<file path="src/rtl/elevator_pkg.sv">
// Shared types, floor constants and direction-mask helpers for the elevator scheduler.
package elevator_pkg;

    typedef enum logic [1:0] {
        IDLE,
        MOVE,
        DOOR_OPEN
    } state_t;

    localparam int NUM_FLOORS = 3;

    localparam logic [1:0] DEFAULT_LABEL_F1 = 2'b00;
    localparam logic [1:0] DEFAULT_LABEL_F2 = 2'b01;
    localparam logic [1:0] DEFAULT_LABEL_F3 = 2'b10;

    // Floors strictly above / below a floor index (0 = bottom floor).
    function automatic logic [NUM_FLOORS-1:0] above_mask(input logic [1:0] idx);
        case (idx)
            2'd0:    above_mask = 3'b110;
            2'd1:    above_mask = 3'b100;
            default: above_mask = 3'b000;
        endcase
    endfunction

    function automatic logic [NUM_FLOORS-1:0] below_mask(input logic [1:0] idx);
        case (idx)
            2'd1:    below_mask = 3'b001;
            2'd2:    below_mask = 3'b011;
            default: below_mask = 3'b000;
        endcase
    endfunction

    function automatic logic [NUM_FLOORS-1:0] ahead_mask(input logic [NUM_FLOORS-1:0] pend,
                                                        input logic [1:0] idx,
                                                        input logic up);
        ahead_mask = pend & (up ? above_mask(idx) : below_mask(idx));
    endfunction

    function automatic logic [NUM_FLOORS-1:0] behind_mask(input logic [NUM_FLOORS-1:0] pend,
                                                         input logic [1:0] idx,
                                                         input logic up);
        behind_mask = pend & (up ? below_mask(idx) : above_mask(idx));
    endfunction

endpackage

</file>
<file path="src/rtl/elevator_scheduler_timer.sv">
// Loadable down-counter shared by travel and door timing; holds at zero.
module cycle_timer #(
    parameter int WIDTH = 4
) (
    input  logic             clk,
    input  logic             rst_n,
    input  logic             load,
    input  logic [WIDTH-1:0] load_value,
    output logic             zero
);

    logic [WIDTH-1:0] count;

    always_ff @(posedge clk or negedge rst_n) begin
        if (!rst_n) begin
            count <= '0;
        end else if (load) begin
            count <= load_value;
        end else if (count != '0) begin
            count <= count - WIDTH'(1);
        end
    end

    assign zero = (count == '0);

endmodule

</file>
<file path="src/rtl/elevator_scheduler.sv">
// SCAN scheduler for a 3-floor cabin: latches calls, sequences travel and door timing.
module elevator_scheduler
    import elevator_pkg::*;
#(
    parameter int         TRAVEL_CYCLES = 16,
    parameter int         DOOR_CYCLES   = 32,
    parameter logic [1:0] LABEL_F1      = DEFAULT_LABEL_F1,
    parameter logic [1:0] LABEL_F2      = DEFAULT_LABEL_F2,
    parameter logic [1:0] LABEL_F3      = DEFAULT_LABEL_F3
) (
    input  logic                  clk,
    input  logic                  rst_n,
    input  logic [NUM_FLOORS-1:0] call_req,
    output logic [1:0]            floor,
    output logic                  move_handler,
    output logic                  dir_up,
    output logic                  door_open,
    output logic [NUM_FLOORS-1:0] pending
);

    localparam int MAX_CYCLES = (TRAVEL_CYCLES > DOOR_CYCLES) ? TRAVEL_CYCLES : DOOR_CYCLES;
    localparam int TIMER_W    = ($clog2(MAX_CYCLES) < 1) ? 1 : $clog2(MAX_CYCLES);
    localparam logic [TIMER_W-1:0] TRAVEL_LOAD = TIMER_W'(TRAVEL_CYCLES - 1);
    localparam logic [TIMER_W-1:0] DOOR_LOAD   = TIMER_W'(DOOR_CYCLES - 1);

    state_t                  state;
    logic [1:0]              floor_idx;
    logic [1:0]              next_idx;
    logic [NUM_FLOORS-1:0]   here_mask;
    logic [NUM_FLOORS-1:0]   next_mask;
    logic [NUM_FLOORS-1:0]   ahead;
    logic [NUM_FLOORS-1:0]   behind;
    logic [NUM_FLOORS-1:0]   clear_mask;
    logic [NUM_FLOORS-1:0]   pending_next;
    logic                    call_here;
    logic                    arrive_hit;
    logic                    stationary;
    logic                    timer_load;
    logic [TIMER_W-1:0]      timer_value;
    logic                    timer_zero;

    assign here_mask  = 3'b001 << floor_idx;
    assign next_idx   = dir_up ? floor_idx + 2'd1 : floor_idx - 2'd1;
    assign next_mask  = 3'b001 << next_idx;
    assign call_here  = |(call_req & here_mask);
    assign arrive_hit = |(pending & next_mask);
    assign stationary = (state == IDLE) || (state == DOOR_OPEN);
    assign ahead      = ahead_mask(pending, floor_idx, dir_up);
    assign behind     = behind_mask(pending, floor_idx, dir_up);

    // A call at the floor where the cabin is standing is served by the door, never latched.
    always_comb begin
        clear_mask = '0;
        if (state == MOVE && timer_zero && arrive_hit) begin
            clear_mask = next_mask;
        end
        pending_next = (pending | (call_req & ~(stationary ? here_mask : 3'b000))) & ~clear_mask;
    end

    always_comb begin
        timer_load  = 1'b0;
        timer_value = TRAVEL_LOAD;
        case (state)
            IDLE: begin
                if (call_here) begin
                    timer_load  = 1'b1;
                    timer_value = DOOR_LOAD;
                end else if (|pending) begin
                    timer_load = 1'b1;
                end
            end
            MOVE: begin
                if (timer_zero) begin
                    timer_load = 1'b1;
                    if (arrive_hit) begin
                        timer_value = DOOR_LOAD;
                    end
                end
            end
            DOOR_OPEN: begin
                if (call_here) begin
                    timer_load  = 1'b1;
                    timer_value = DOOR_LOAD;
                end else if (timer_zero && (|ahead || |behind)) begin
                    timer_load = 1'b1;
                end
            end
            default: begin
                timer_load = 1'b0;
            end
        endcase
    end

    cycle_timer #(
        .WIDTH(TIMER_W)
    ) u_timer (
        .clk       (clk),
        .rst_n     (rst_n),
        .load      (timer_load),
        .load_value(timer_value),
        .zero      (timer_zero)
    );

    always_ff @(posedge clk or negedge rst_n) begin
        if (!rst_n) begin
            state        <= IDLE;
            floor_idx    <= 2'd0;
            dir_up       <= 1'b1;
            pending      <= '0;
            move_handler <= 1'b0;
            door_open    <= 1'b0;
        end else begin
            pending <= pending_next;
            case (state)
                IDLE: begin
                    if (call_here) begin
                        state     <= DOOR_OPEN;
                        door_open <= 1'b1;
                    end else if (|pending) begin
                        state        <= MOVE;
                        move_handler <= 1'b1;
                        if (ahead == '0) begin
                            dir_up <= ~dir_up;
                        end
                    end
                end
                MOVE: begin
                    if (timer_zero) begin
                        floor_idx <= next_idx;
                        if (arrive_hit) begin
                            state        <= DOOR_OPEN;
                            move_handler <= 1'b0;
                            door_open    <= 1'b1;
                        end
                    end
                end
                DOOR_OPEN: begin
                    // A held call keeps the door open; otherwise SCAN decides on expiry.
                    if (!call_here && timer_zero) begin
                        door_open <= 1'b0;
                        if (|ahead) begin
                            state        <= MOVE;
                            move_handler <= 1'b1;
                        end else if (|behind) begin
                            state        <= MOVE;
                            move_handler <= 1'b1;
                            dir_up       <= ~dir_up;
                        end else begin
                            state <= IDLE;
                        end
                    end
                end
                default: begin
                    state        <= IDLE;
                    move_handler <= 1'b0;
                    door_open    <= 1'b0;
                end
            endcase
        end
    end

    always_comb begin
        case (floor_idx)
            2'd0:    floor = LABEL_F1;
            2'd1:    floor = LABEL_F2;
            default: floor = LABEL_F3;
        endcase
    end

endmodule

</file>
<file path="config.mk">
export PLATFORM = ihp-sg13g2
export DESIGN_NAME = elevator_scheduler
export DESIGN_NICKNAME = d
export VERILOG_FILES = /design/src/rtl/elevator_pkg.sv /design/src/rtl/elevator_scheduler_timer.sv /design/src/rtl/elevator_scheduler.sv
export SDC_FILE = /design/constraint.sdc
export NUM_CORES = 1
export LEC_CHECK = 0
export BUFFER_PORTS_ARGS = -buffer_cell sg13g2_buf_2
export CORE_AREA = 20 20 83 86
export DETAILED_ROUTE_END_ITERATION = 8
export DIE_AREA = 0 0 103 106
export GPL_ROUTABILITY_DRIVEN = 0
export PLACE_DENSITY = 0.63
export SETUP_SLACK_MARGIN = 0.2
export SYNTH_ARGS = -nofsm -noshare
export SYNTH_HDL_FRONTEND = slang
export SYNTH_SLANG_ARGS = --single-unit
</file>
<file path="constraint.sdc">
create_clock -name clk -period 1.5 [get_ports clk]
set_input_delay 0 -clock clk [delete_from_list [all_inputs] [get_ports clk]]
set_output_delay 0 -clock clk [all_outputs]
set_load 0.03 [all_outputs]
</file>
# --- After elaboration in Yosys (flattened, before gate mapping) ---
# Cells that the tools add are included.
word_totals:
  ff_bits: 15
  inputBits: 5
  elab_cells: 110
classes:
  add_sub_neg: 3
  n_eq_ne: 15
  shift: 2
  n_mux: 48
  n_bitwise: 10
  reduce_logical: 25
ops:
  columns: ["op", "count"]
  rows:
  - ["2-to-1 mux 5 bit", 5]
  - ["2-to-1 mux 1 bit", 24]
  - ["bitwise AND 3 bit", 6]
  - ["OR reduction 3 bit", 5]
  - ["2-to-1 mux 2 bit", 6]
  - ["2-to-1 mux 3 bit", 4]
  - ["inequality test 2 bit (second input constant)", 5]
  - ["one-hot mux 5 bit (2 select lines)", 1]
  - ["one-hot mux 1 bit (3 select lines)", 3]
  - ["inequality test 2 x 1 -> 1 bit (second input constant)", 4]
  - ["one-hot mux 2 bit (2 select lines)", 2]
  - ["AND reduction 4 bit", 2]
  - ["AND reduction 7 bit", 1]
  - ["NOT 3 bit", 2]
  - ["one-hot mux 2 bit (3 select lines)", 1]
  - ["one-hot mux 3 bit (2 select lines)", 1]
  - ["AND reduction 6 bit", 1]
  - ["<< shifter 1 x 2 -> 3 bit (first input constant)", 2]
  - ["logical NOT 5 bit", 1]
  - ["nonzero test 5 bit", 1]
  - ["subtractor 5 x 1 -> 5 bit (second input constant)", 1]
  - ["equality test 2 x 1 -> 1 bit (second input constant)", 2]
  - ["equality test 2 bit (second input constant)", 2]
  - ["logical AND 1 bit", 4]
  - ["other kinds (14)", 17]

# --- Logic depth before layout (Yosys ltp) ---
# Gate-level depths: netlist (run 1).
depth:
  word_depth: 11
  ltp_mapped: 7
  mapped_depth_nobuf: 5

# --- By module ---
# Synthesis (run 1) repeated with hierarchy kept, for this count alone.
hier_totals:
  cells_unflattened: 126
  area_unflattened_um2: 1845.2
modules_own_cells:
  columns: ["module", "instances", "cells_per_inst", "area_each_um2"]
  rows:
  - ["elevator_scheduler", 1, 99, 1368.0]
  - ["cycle_timer", 1, 27, 477.1]

# --- Least setup slack after synthesis (run 1) ---
# OpenSTA, ideal clock, no wires.
synth_timing:
  path_type: "register -> register"
  start: "register u_timer.count[0]"
  end: "register pending[2]"
  arrival_ns: 0.939
  required_ns: 1.377
  slack_ns: 0.438
  path_stages_with_launch: 8
  synth_period_minus_slack_ns: 1.062
  cell_sequence: "dfrbpq_1 -> or3_1 -> buf_4 -> nor3_2 -> and2_1 -> buf_8 -> and4_1 -> a21oi_1"
synth_between:
  elab_chain_cells: 6
synth_lines:
  columns: ["element", "line", "rtl"]
  rows:
  - ["from (decl)", "elevator_scheduler_timer.sv:12", "logic [WIDTH-1:0] count;"]
  - ["from (signal assigned)", "elevator_scheduler_timer.sv:18", "count <= load_value;"]
  - ["from (signal assigned)", "elevator_scheduler_timer.sv:20", "count <= count - WIDTH'(1);"]
  - ["logical NOT 5 bit", "elevator_scheduler_timer.sv:24", "assign zero = (count == '0);"]
  - ["logical AND 1 bit (2 in series)", "elevator_scheduler.sv:54", "if (state == MOVE && timer_zero && arrive_hit) begin"]
  - ["2-to-1 mux 3 bit", "elevator_scheduler.sv:54", null]
  - ["NOT 3 bit", "elevator_scheduler.sv:57", "pending_next = (pending | (call_req & ~(stationary ? here_mask : 3'b000))) & ~clear_mask;"]
  - ["bitwise AND 3 bit", "elevator_scheduler.sv:57", null]
  - ["via pending_next[2]", "elevator_scheduler.sv:34", "logic [NUM_FLOORS-1:0] pending_next;"]
  - ["to (signal assigned)", "elevator_scheduler.sv:113", "pending <= pending_next;"]
  - ["to (decl)", "elevator_scheduler.sv:18", "output logic [NUM_FLOORS-1:0] pending"]
# The timed path passes the listed nets, and every way through them passes these cells.
# A chain may end at the register's enable or synchronous reset.

# --- Final worst setup path (run 1) ---
# Ends and elaborated chain as after synthesis.

==> summary.md, run 1 <==
| Metric | Value |
|---|---|
| Clock Tree Root | buf_2 |
| Final nets | about 130 |
| Die height | roughly 110 um |
| Antenna viol nets, final | 0 |
| Max-slew violation count | 0 |
| Buffers and inverters on the worst path | 0 |
| CTS Sinks | 15 |
| Status | finished clean |
| Top_reg_cell synth | dfrbpq_1 |
| Layout Utilization | around 47% |
| WHS | around 0.024 ns |
| Flops & latches, synth | 15 |
| Pwr/cell area | a little under 400 mW/mm^2 |
| DR vias | between 700 and 800 |
| F_max | a little under 900 MHz |
| Total congestion overflow | 0 |
| Mapped Area | 0.00168 mm^2 |
| CTS H-tree lvls | 2 |
| Share of layout cells above drive strength 1 | around 14% |
| Synthesis-to-layout area growth | 6.26% |
| Worst-Skew Late Latency | 0.18 ns |
| Antenna Cells | 0 |
| Wire length on Metal3 | between 1000 and 1500 um |
| Final min period | between 1 and 1.5 ns |
| Critical Path, Cell by Cell | or3_1, nor3_2, and2_1, and4_1, a21oi_1 |
| # DRC | 0 |
| Final TNS setup | 0 ns |
| Yosys warnings | 1 |
| Vias/cell | between 6 and 7 |
| IO Pins | 13 |
| Syn_nets | about 110 |
| Max transition margin | 90.6% |
| DP HPWL | between 2000 and 2500 um |
| Post-synthesis cell count | between 100 and 150 |
| Clk buf depth | 2 |
| # rows | 16 |
| Final setup vio count | 0 |
| Avg Cell Area, Syn | roughly 15 um^2 |
| Metal4 WL | 86 um |
| CP max-delay cell | or3_1 |
| TritonCTS clock tree | done |
| DIE AREA | ~0.011 mm^2 |
| Pre-CTS WS | 0.360 ns |
| Sequential area share after synthesis | 43.7% |
| # fillers | ~240 |
| Clock Skew | roughly 0.0049 ns |
| RSZ-0062 raised after global routing | no |
| Setup crit start kind | register |
| Max-fanout violation count | 0 |
| Yosys cell types | 25 |
| First-pass GRT wire length | between 4000 and 5000 um |
| Crit-path max cell delay | ~0.23 ns |
| Starting Density | 44.5% |
| Metal2 Wirelength | 1520 um |
| CP max FO | 7 |
| Tap Count | 0 |
| Worst-path clk slew | approximately 0.040 ns |
| Initial antenna violation count | 0 |
| Worst EP required | about 1.6 ns |
| Die width | 103 um |
| Final period utilization | ~76% |
| Vias in the first global route | around 800 |
| # resized after CTS | 0 |
| Initial drt markers | 45 |
| # port buffers | 12 |
| Setup CP Type | register to register |
| Core Footprint | 0.00377 mm^2 |
| Top delay family on crit path | simple AND/OR/NAND/NOR gates |
| CP arrival | approximately 1.2 ns |
| Final hold violation count | 0 |
| Worst slew pin tran | approximately 0.24 ns |
| Gr usage total | around 4.2% |
| Static Leakage | 128 nW |
| WL final | roughly 2900 um |
| Detail-routed net length per standard cell | ~23 um |
| Worst Hold Class | input port to register |
| CTS Buf Count | 5 |
| Peak VDD IR | just over 2 mV |
| Worst setup EP type | register |
| Number of max-cap violations | 0 |
| DR pass1 iterations | 4 |
| Largest net degree at the start of global routing | 9 |
| PnR worst setup slack | roughly 0.35 ns |
[sequential cells by signal, indices dropped and copies added, names as in the netlist]
| register | flops |
|---|---|
| dir_up | 1 |
| door_open | 1 |
| floor_idx | 2 |
| move_handler | 1 |
| pending | 3 |
| state | 2 |
| u_timer.count | 5 |
[cells in the mapped netlist (2+ instances only)]
cell	count	share of area, %
a21o_1	3	2.3
a21oi_1	9	4.9
a22oi_1	4	2.6
and2_1	6	3.2
buf_4	2	1.7
buf_8	3	4.2
dfrbpq_1	15	44
inv_1	8	2.6
mux2_1	4	4.3
nand2_1	11	4.8
nand3_1	3	1.6
nor2_1	8	3.5
nor2b_1	5	2.7
nor3_1	5	2.7
o21ai_1	10	5.4
or2_1	2	1.1
xnor2_1	3	2.6
[final cells by class]
class / instances / area (um^2) / share of cell area [%]
clock inverter: 1 / 5.44 / 0.305
inverter: 8 / 43.5 / 2.44
sequential: 15 / 735 / 41.2
multi-input combinational: 80 / 795 / 44.5
timing repair buffer: 18 / 161 / 9.04
clock buffer: 5 / 45.4 / 2.54
[what timing repair did]
action	CTS	global route
endpoints found under the setup margin	0	0
setup buffers	0	0
hold buffers	0	1
hold endpoints to repair	0	1
[stage by stage]
step	power, mW	cell area [um^2]	cells
finish	0.694	1790	127
global route	0.730	1790	127
CTS	0.701	1770	126
detailed placement	0.544	1720	120
global placement	0.543	1720	120
floorplan	0.531	1680	109
[cell families (layout without fill, tap and decap cells)]
kind of cell / count (synthesis) / after routing / share of synthesized area (%)
AND/OR/NAND/NOR: 45 / 45 / 23.5
AO/OA/AOI/OAI: 27 / 27 / 16.0
flip-flops: 15 / 15 / 43.7
buffers and inverters: 14 / 32 / 8.96
XOR/XNOR: 4 / 4 / 3.46
multiplexers: 4 / 4 / 4.32
[cells in the final DEF, fill, tap and decap left out, types with 2 or more instances in the layout]
cell type / count
buf_1: 5
a21oi_1: 9
dfrbpq_1: 15
xnor2_1: 3
a22oi_1: 4
nor2b_1: 5
inv_1: 9
mux2_1: 4
a21o_1: 3
buf_2: 17
nor3_1: 5
nand2_1: 11
or2_1: 2
nand3_1: 3
and2_1: 6
o21ai_1: 10
nor2_1: 8
[report_power, final]
group          internal, mW  switching (mW)
combinational        0.0106          0.0135
sequential            0.511         0.00330
clock                0.0677          0.0881
total                 0.589           0.105
[worst min-delay path, cell delays in order]
cell and delay [ns]:
buf_2 0.07, a21oi_1 0.07, a21oi_1 0.04
[path summary, 6_finish.rpt]
check,depth (start not counted),endpoint,start,slack [ns]
min in group asynchronous,1,floor_idx[0],rst_n,0.07
max in group asynchronous,2,u_timer.count[0],rst_n,1.12
hold / removal,3,pending[1],call_req[1],0.02
hold reg to reg,1,move_handler,move_handler,0.31
setup / recovery,5,pending[2],u_timer.count[0],0.35
setup reg to reg,5,pending[2],u_timer.count[0],0.35
[routing by layer]
layer   share of wire (%)  GRT usage, %
Metal5                  0             0
Metal4                3.0             0
Metal3                 45          6.68
Metal2                 53          10.9
No activity file was read; power rests on OpenSTA's default activity.
==> run 2: changes to the inputs <==
==> constraint.sdc (replaced) <==
create_clock -name clk -period 1.15 [get_ports clk]
set_input_delay 0 -clock clk [delete_from_list [all_inputs] [get_ports clk]]
set_output_delay 0 -clock clk [all_outputs]
set_load 0.03 [all_outputs]
==> run 2 against run 1 <==
Effect of this change: fmax is 9.4% higher; utilization is 6.0 points higher; hold slack worse by 0.0051 ns; critical path depth is 1 higher; cell count is 17% higher; critical path type unchanged; largest cell class unchanged; largest power group unchanged; highest routed layer unchanged.
==> summary.md, run 2 (synthesis gave the netlist of run 1 again) <==
| Metric | Value |
|---|---|
| Static Leakage | 119 nW (was 128 nW) |
| Seq pwr share | 70.4% (was 74.1%) |
| Antenna viol nets, final | 0 (unchanged) |
| Max FFs per register | 5 (unchanged) |
| DR pass1 iterations | 4 (unchanged) |
| WL final | 3080 um (was 2900 um) |
| Vias in the first global route | 858 (was 805) |
| P_int | 0.797 mW (was 0.589 mW) |
| Final TNS setup | 0 ns (unchanged) |
| Worst setup EP type | register (unchanged) |
| Worst R2R Setup Slack | 0.10 ns (was 0.35 ns) |
| Core Footprint | 0.00377 mm^2 (unchanged) |
| Vias/cell | 5.68 (was 6.10) |
| # port buffers | 12 (unchanged) |
| Metal4 WL | 82 um (was 86 um) |
| Switch Pwr | 0.154 mW (was 0.105 mW) |
| Final min period | 1.05 ns (was 1.15 ns) |
| Synthesis-to-layout area growth | 19.7% (was 6.26%) |
| TritonCTS clock tree | done (unchanged) |
| DIE AREA | 0.0109 mm^2 (unchanged) |
| Biggest regs | u_timer.count (5), pending (3) (unchanged) |
| Max-slew violation count | 0 (unchanged) |
| First-pass GRT wire length | 4860 um (was 4890 um) |
| Cell area after layout | 0.00201 mm^2 (was 0.00179 mm^2) |
| Status | finished clean (unchanged) |
| Final setup vio count | 0 (unchanged) |
| Share of layout cells above drive strength 1 | 23.5% (was 14.2%) |
| Die width | 103 um (unchanged) |
| Worst-Skew Late Latency | 0.19 ns (was 0.18 ns) |
| Worst EP required | 1.22 ns (was 1.57 ns) |
| # DRC | 0 (unchanged) |
| Reg2reg path depth | 6 (was 5) |
| Total congestion overflow | 0 (unchanged) |
| DR vias | 847 (was 775) |
| CP arrival | 1.12 ns (was 1.21 ns) |
| Setup CP Type | register to register (unchanged) |
| Most flop-heavy register | u_timer.count (unchanged) |
| Number of max-cap violations | 0 (unchanged) |
| Worst-path clk slew | 0.05 ns (was 0.04 ns) |
| Clk pwr share | 25.0% (was 22.4%) |
| Antenna Cells | 0 (unchanged) |
| Post-place instance area | 0.00179 mm^2 (was 0.00172 mm^2) |
| Starting Density | 44.5% (unchanged) |
| Sw Ratio | 16.2% (was 15.1%) |
| # rows | 16 (unchanged) |
| Largest net degree at the start of global routing | 9 (unchanged) |
| Initial antenna violation count | 0 (unchanged) |
| Clock Tree Root | buf_2 (unchanged) |
| CTS H-tree lvls | 2 (unchanged) |
| Max-fanout violation count | 0 (unchanged) |
| Initial drt markers | 63 (was 45) |
| Reg2Reg Capture Point | u_timer.count[3] (was pending[2]) |
| Final nets | 153 (was 133) |
| Gr usage total | 4.27% (was 4.24%) |
| CTS Buf Count | 5 (unchanged) |
| Clock Skew | 0.0102 ns (was 0.00495 ns) |
| Pwr/cell area | 473 mW/mm^2 (was 389 mW/mm^2) |
| Layout Utilization | 53.3% (was 47.3%) |
| Final period utilization | 91.1% (was 76.4%) |
| DP HPWL | 2250 um (was 2230 um) |
| Metal2 Wirelength | 1610 um (was 1520 um) |
| Comb pwr share | 4.6% (was 3.5%) |
| F_max | 955 MHz (was 873 MHz) |
| Setup crit start kind | register (unchanged) |
| CP endpoint | u_timer.count[3] (was pending[2]) |
| Max transition margin | 92.7% (was 90.6%) |
| Most common cell after layout, fill and taps aside | buf_1 (was buf_2) |
| R2r startpoint | u_timer.count[2] (was u_timer.count[0]) |
| Peak VDD IR | 2.74 mV (was 2.07 mV) |
| IO Pins | 13 (unchanged) |
| Tap Count | 0 (unchanged) |
| Final hold violation count | 0 (unchanged) |
| RSZ-0062 raised after global routing | yes (was no) |
| Detail-routed net length per standard cell | 20.6 um (was 22.8 um) |
| Wire length on Metal3 | 1380 um (was 1290 um) |
| Worst Hold Class | input port to register (unchanged) |
| Most frequent cells in the layout | 22 x buf_1, 20 x buf_2, 11 x dfrbpq_1, 10 x o21ai_1 (was 17 x buf_2, 15 x dfrbpq_1, 11 x nand2_1, 10 x o21ai_1) |
| Die height | 106 um (unchanged) |
| Crit. Startpoint | u_timer.count[2] (was u_timer.count[0]) |
| Clk buf depth | 2 (unchanged) |
| CTS Sinks | 15 (unchanged) |
| Worst slew pin tran | 0.182 ns (was 0.236 ns) |
| CP max FO | 4 (was 7) |
[run 2: worst min path at each step]
stage / startpoint / endpoint / slack, ns / depth (start not counted)
finish: call_req[1] / pending[1] / 0.02 / 3
CTS: rst_n / pending[1] / 0.02 / 1
floorplan: rst_n / dir_up / 0.1 / 0
global route: call_req[1] / pending[1] / 0.01 / 3
detailed placement: call_req[0] / pending[0] / 0.20 / 3
global placement: call_req[2] / pending[2] / 0.20 / 3
[run 2: final cells by class]
class / instances / area, um^2
flip-flops and latches: 15 / 742
fillers: 231 / 1760
inverters: 8 / 45.4
repair buffers: 38 / 330
clock inverters: 1 / 5.44
clock buffers: 7 / 59.9
multi-input cells: 80 / 827
[run 2: power by group through the flow]
stage | Sequential (mW) | Clock, mW | Combinational (mW)
floorplan | 0.680 | 0 | 0.0147
finish | 0.670 | 0.238 | 0.0442
CTS | 0.670 | 0.241 | 0.0412
detailed placement | 0.681 | 0 | 0.0320
global route | 0.669 | 0.273 | 0.0488
global placement | 0.681 | 0 | 0.0312
[run 2: metal layers]
layer	track usage [%]	share of wire [%]
Metal2	10.4	52
Metal3	7.14	45
Metal4	0	2.7
Metal5	0	0
[run 2: repair_timing]
action,in CTS,in global routing
hold endpoints to repair,2,4
hold buffers,2,1
pin swaps,2,3
setup buffers,7,2
gates resized for setup,6,7
endpoints found under the setup margin,15,15
[run 2: worst max-delay path, stage by stage, from the launching register on]
cell,delay (ns)
dfrbpq_1,0.18
or3_1,0.19
or4_1,0.18
o21ai_1,0.15
o21ai_1,0.08
buf_2,0.10
nand2_1,0.03
[run 2: through the flow]
step | setup WS (ns) | total power, mW | hold slack (ns) | std cells
final | 0.103 | 0.952 | 0.0184 | 149
after global routing | 0.0357 | 0.991 | 0.0115 | 149
after CTS | 0.101 | 0.952 | 0.0158 | 146
after detailed placement | 0.0920 | 0.713 | 0.202 | 129
after global placement | 0.105 | 0.712 | 0.203 | 129
after floorplan | 0.0951 | 0.695 | 0.0970 | 109
==> run 3: changes to the inputs <==
--- a/config.mk
+++ b/config.mk
@@ -7,11 +7,13 @@
 export LEC_CHECK = 0
 export BUFFER_PORTS_ARGS = -buffer_cell sg13g2_buf_2
 export CORE_AREA = 20 20 83 86
+export CTS_BUF_LIST = sg13g2_buf_2
 export DETAILED_ROUTE_END_ITERATION = 8
 export DIE_AREA = 0 0 103 106
 export GPL_ROUTABILITY_DRIVEN = 0
 export PLACE_DENSITY = 0.63
 export SETUP_SLACK_MARGIN = 0.2
+export SKIP_LAST_GASP = 1
 export SYNTH_ARGS = -nofsm -noshare
 export SYNTH_HDL_FRONTEND = slang
 export SYNTH_SLANG_ARGS = --single-unit
==> run 3 against run 2 <==
Effect of this change: non-clock buffer count is the same; first-iteration DRC count shrank 21%; combinational power hardly changed; critical path depth unchanged; utilization is 0.096 points higher; count of clock-buffer cells in the layout unchanged; clock skew grew 0.00082 ns; die area unchanged; worst setup slack better by 0.0045 ns; design area rose by 0.18%; sequential share of layout area fell by 0.066 points; critical path type unchanged; largest cell class unchanged; highest routed layer unchanged.
==> summary.md, run 3 (synthesis gave the netlist of run 1 again) <==
| Metric | Value |
|---|---|
| Final hold violation count | 0 (unchanged) |
| Gr usage total | 4.33% (was 4.27%) |
| Static Leakage | 119 nW (about the same) |
| # rows | 16 (unchanged) |
| Final TNS setup | 0 ns (unchanged) |
| DR vias | 857 (was 847) |
| Pwr/cell area | 480 mW/mm^2 (was 473 mW/mm^2) |
| Worst EP required | 1.23 ns (was 1.22 ns) |
| Final min period | 1.04 ns (was 1.05 ns) |
| DR pass1 iterations | 4 (unchanged) |
| Setup CP Type | register to register (unchanged) |
| Worst Hold Class | input port to register (unchanged) |
| DP HPWL | 2250 um (unchanged) |
| CP max-delay cell | dfrbpq_1 (was or3_1) |
| # DRC | 0 (unchanged) |
| Worst R2R Setup Slack | 0.11 ns (was 0.10 ns) |
| Most frequent cells in the layout | 22 x buf_2, 20 x buf_1, 11 x dfrbpq_1, 10 x o21ai_1 (was 22 x buf_1, 20 x buf_2, 11 x dfrbpq_1, 10 x o21ai_1) |
| Worst setup EP type | register (unchanged) |
| # port buffers | 12 (unchanged) |
| Most flop-heavy register | u_timer.count (unchanged) |
| Status | finished clean (unchanged) |
| CTS Buf Count | 5 (unchanged) |
| Initial antenna violation count | 0 (unchanged) |
| DIE AREA | 0.0109 mm^2 (unchanged) |
| Setup crit start kind | register (unchanged) |
| Largest net degree at the start of global routing | 9 (unchanged) |
| RSZ-0062 raised after global routing | yes (unchanged) |
| # fillers | 230 (was 231) |
| Vias/cell | 5.75 (was 5.68) |
| First-pass GRT wire length | 4860 um (unchanged) |
| FF/Latch Area | 742 um^2 (unchanged) |
| Worst slew pin tran | 0.180 ns (was 0.182 ns) |
| Pre-CTS WS | 0.0920 ns (unchanged) |
| F_max | 959 MHz (was 955 MHz) |
| Number of max-cap violations | 0 (unchanged) |
| Max transition margin | 92.8% (was 92.7%) |
| Detail-routed net length per standard cell | 20.7 um (was 20.6 um) |
| Critical Path, Cell by Cell | or3_1, or4_1, o21ai_1, o21ai_1, buf_2, nand2_1 (unchanged) |
| Most common cell after layout, fill and taps aside | buf_2 (was buf_1) |
| Total congestion overflow | 0 (unchanged) |
| Tap Count | 0 (unchanged) |
| Antenna viol nets, final | 0 (unchanged) |
| TritonCTS clock tree | done (unchanged) |
| Biggest regs | u_timer.count (5), pending (3) (unchanged) |
| Core Footprint | 0.00377 mm^2 (unchanged) |
| Worst-Skew Late Latency | 0.20 ns (was 0.19 ns) |
| Worst-path clk slew | 0.05 ns (about the same) |
| Synthesis-to-layout area growth | 19.9% (was 19.7%) |
| Multi-input logic area | 827 um^2 (unchanged) |
| CP arrival | 1.12 ns (about the same) |
| Max-fanout violation count | 0 (unchanged) |
| Die height | 106 um (unchanged) |
| Final nets | 153 (unchanged) |
| Crit-path max cell delay | 0.19 ns (about the same) |
| Starting Density | 44.5% (unchanged) |
| Share of layout cells above drive strength 1 | 24.8% (was 23.5%) |
| Die width | 103 um (unchanged) |
| CP max FO | 4 (unchanged) |
| CTS Sinks | 15 (unchanged) |
| WHS | 0.0110 ns (was 0.0184 ns) |
| Clk buf depth | 2 (unchanged) |
| Max-slew violation count | 0 (unchanged) |
| IO Pins | 13 (unchanged) |
| WL final | 3090 um (was 3080 um) |
| Final period utilization | 90.7% (was 91.1%) |
| Max FFs per register | 5 (unchanged) |
| Vias in the first global route | 860 (was 858) |
| Antenna Cells | 0 (unchanged) |
| Final setup vio count | 0 (unchanged) |
| Clock Skew | 0.0110 ns (was 0.0102 ns) |
| CP most frequent cell | o21ai_1 (unchanged) |
| PnR worst setup slack | 0.107 ns (was 0.103 ns) |
| CTS H-tree lvls | 2 (unchanged) |
| Peak VDD IR | 2.74 mV (about the same) |
| Clock Tree Root | buf_2 (unchanged) |
| Initial drt markers | 50 (was 63) |
==> run 3: cell count changes in the layout (fill, tap and decap cells not counted) <==
cell,change
buf_2,+2
buf_1,-2
==> run 3: final timing paths <==
kind	start	end	cells after the start
setup / recovery	u_timer.count[2]	u_timer.count[3]	6
hold / removal	call_req[1]	pending[1]	3
setup reg to reg	u_timer.count[2]	u_timer.count[3]	6
hold reg to reg	move_handler	move_handler	1
max in group asynchronous	rst_n	state[1]	3
min in group asynchronous	rst_n	pending[1]	2
==> run 3: timing repair <==
item / in CTS / in global routing
hold endpoints to repair: 2 / 4
resized for setup: 6 / 7
setup endpoints to repair: 15 / 15
pin swaps: 2 / 3
hold buffers: 2 / 1
setup buffers: 7 / 2
==> run 3: metrics by stage <==
stage	area (um^2)	utilization (%)	instances	power [mW]
final	2010	53.4	149	0.968
after global routing	2010	53.4	149	1.01
after CTS	1960	51.9	146	0.969
after detailed placement	1790	47.5	129	0.713
after global placement	1790	47.5	129	0.712
after floorplan	1700	-	109	0.695
==> run 3: per-layer routing <==
layer   track usage (%)  part of all wire, %  routed length, um
Metal2             10.7                   51               1590
Metal3             7.14                   46               1420
Metal4                0                  2.8                 87
Metal5                0                    0                  0
==> run 3: area by class of cell <==
cell class / instances / area share, %
inverter: 8 / 2.25
multi-input combinational: 80 / 41.1
sequential: 15 / 36.8
clock inverter: 1 / 0.270
clock buffer: 7 / 3.15
timing repair buffer: 38 / 16.4
==> run 3: where the power goes <==
group	switching (mW)	internal, mW
sequential	0.00215	0.668
clock	0.132	0.122
combinational	0.0224	0.0217
==> run 3: critical path: cells and delay by family, from the launching register on <==
kind | cells | cell delay [ns]
buffers and inverters | 1 | 0.10
AOI/OAI and AO/OA | 2 | 0.23
DFF | 1 | 0.19
and+or+nand+nor | 3 | 0.40
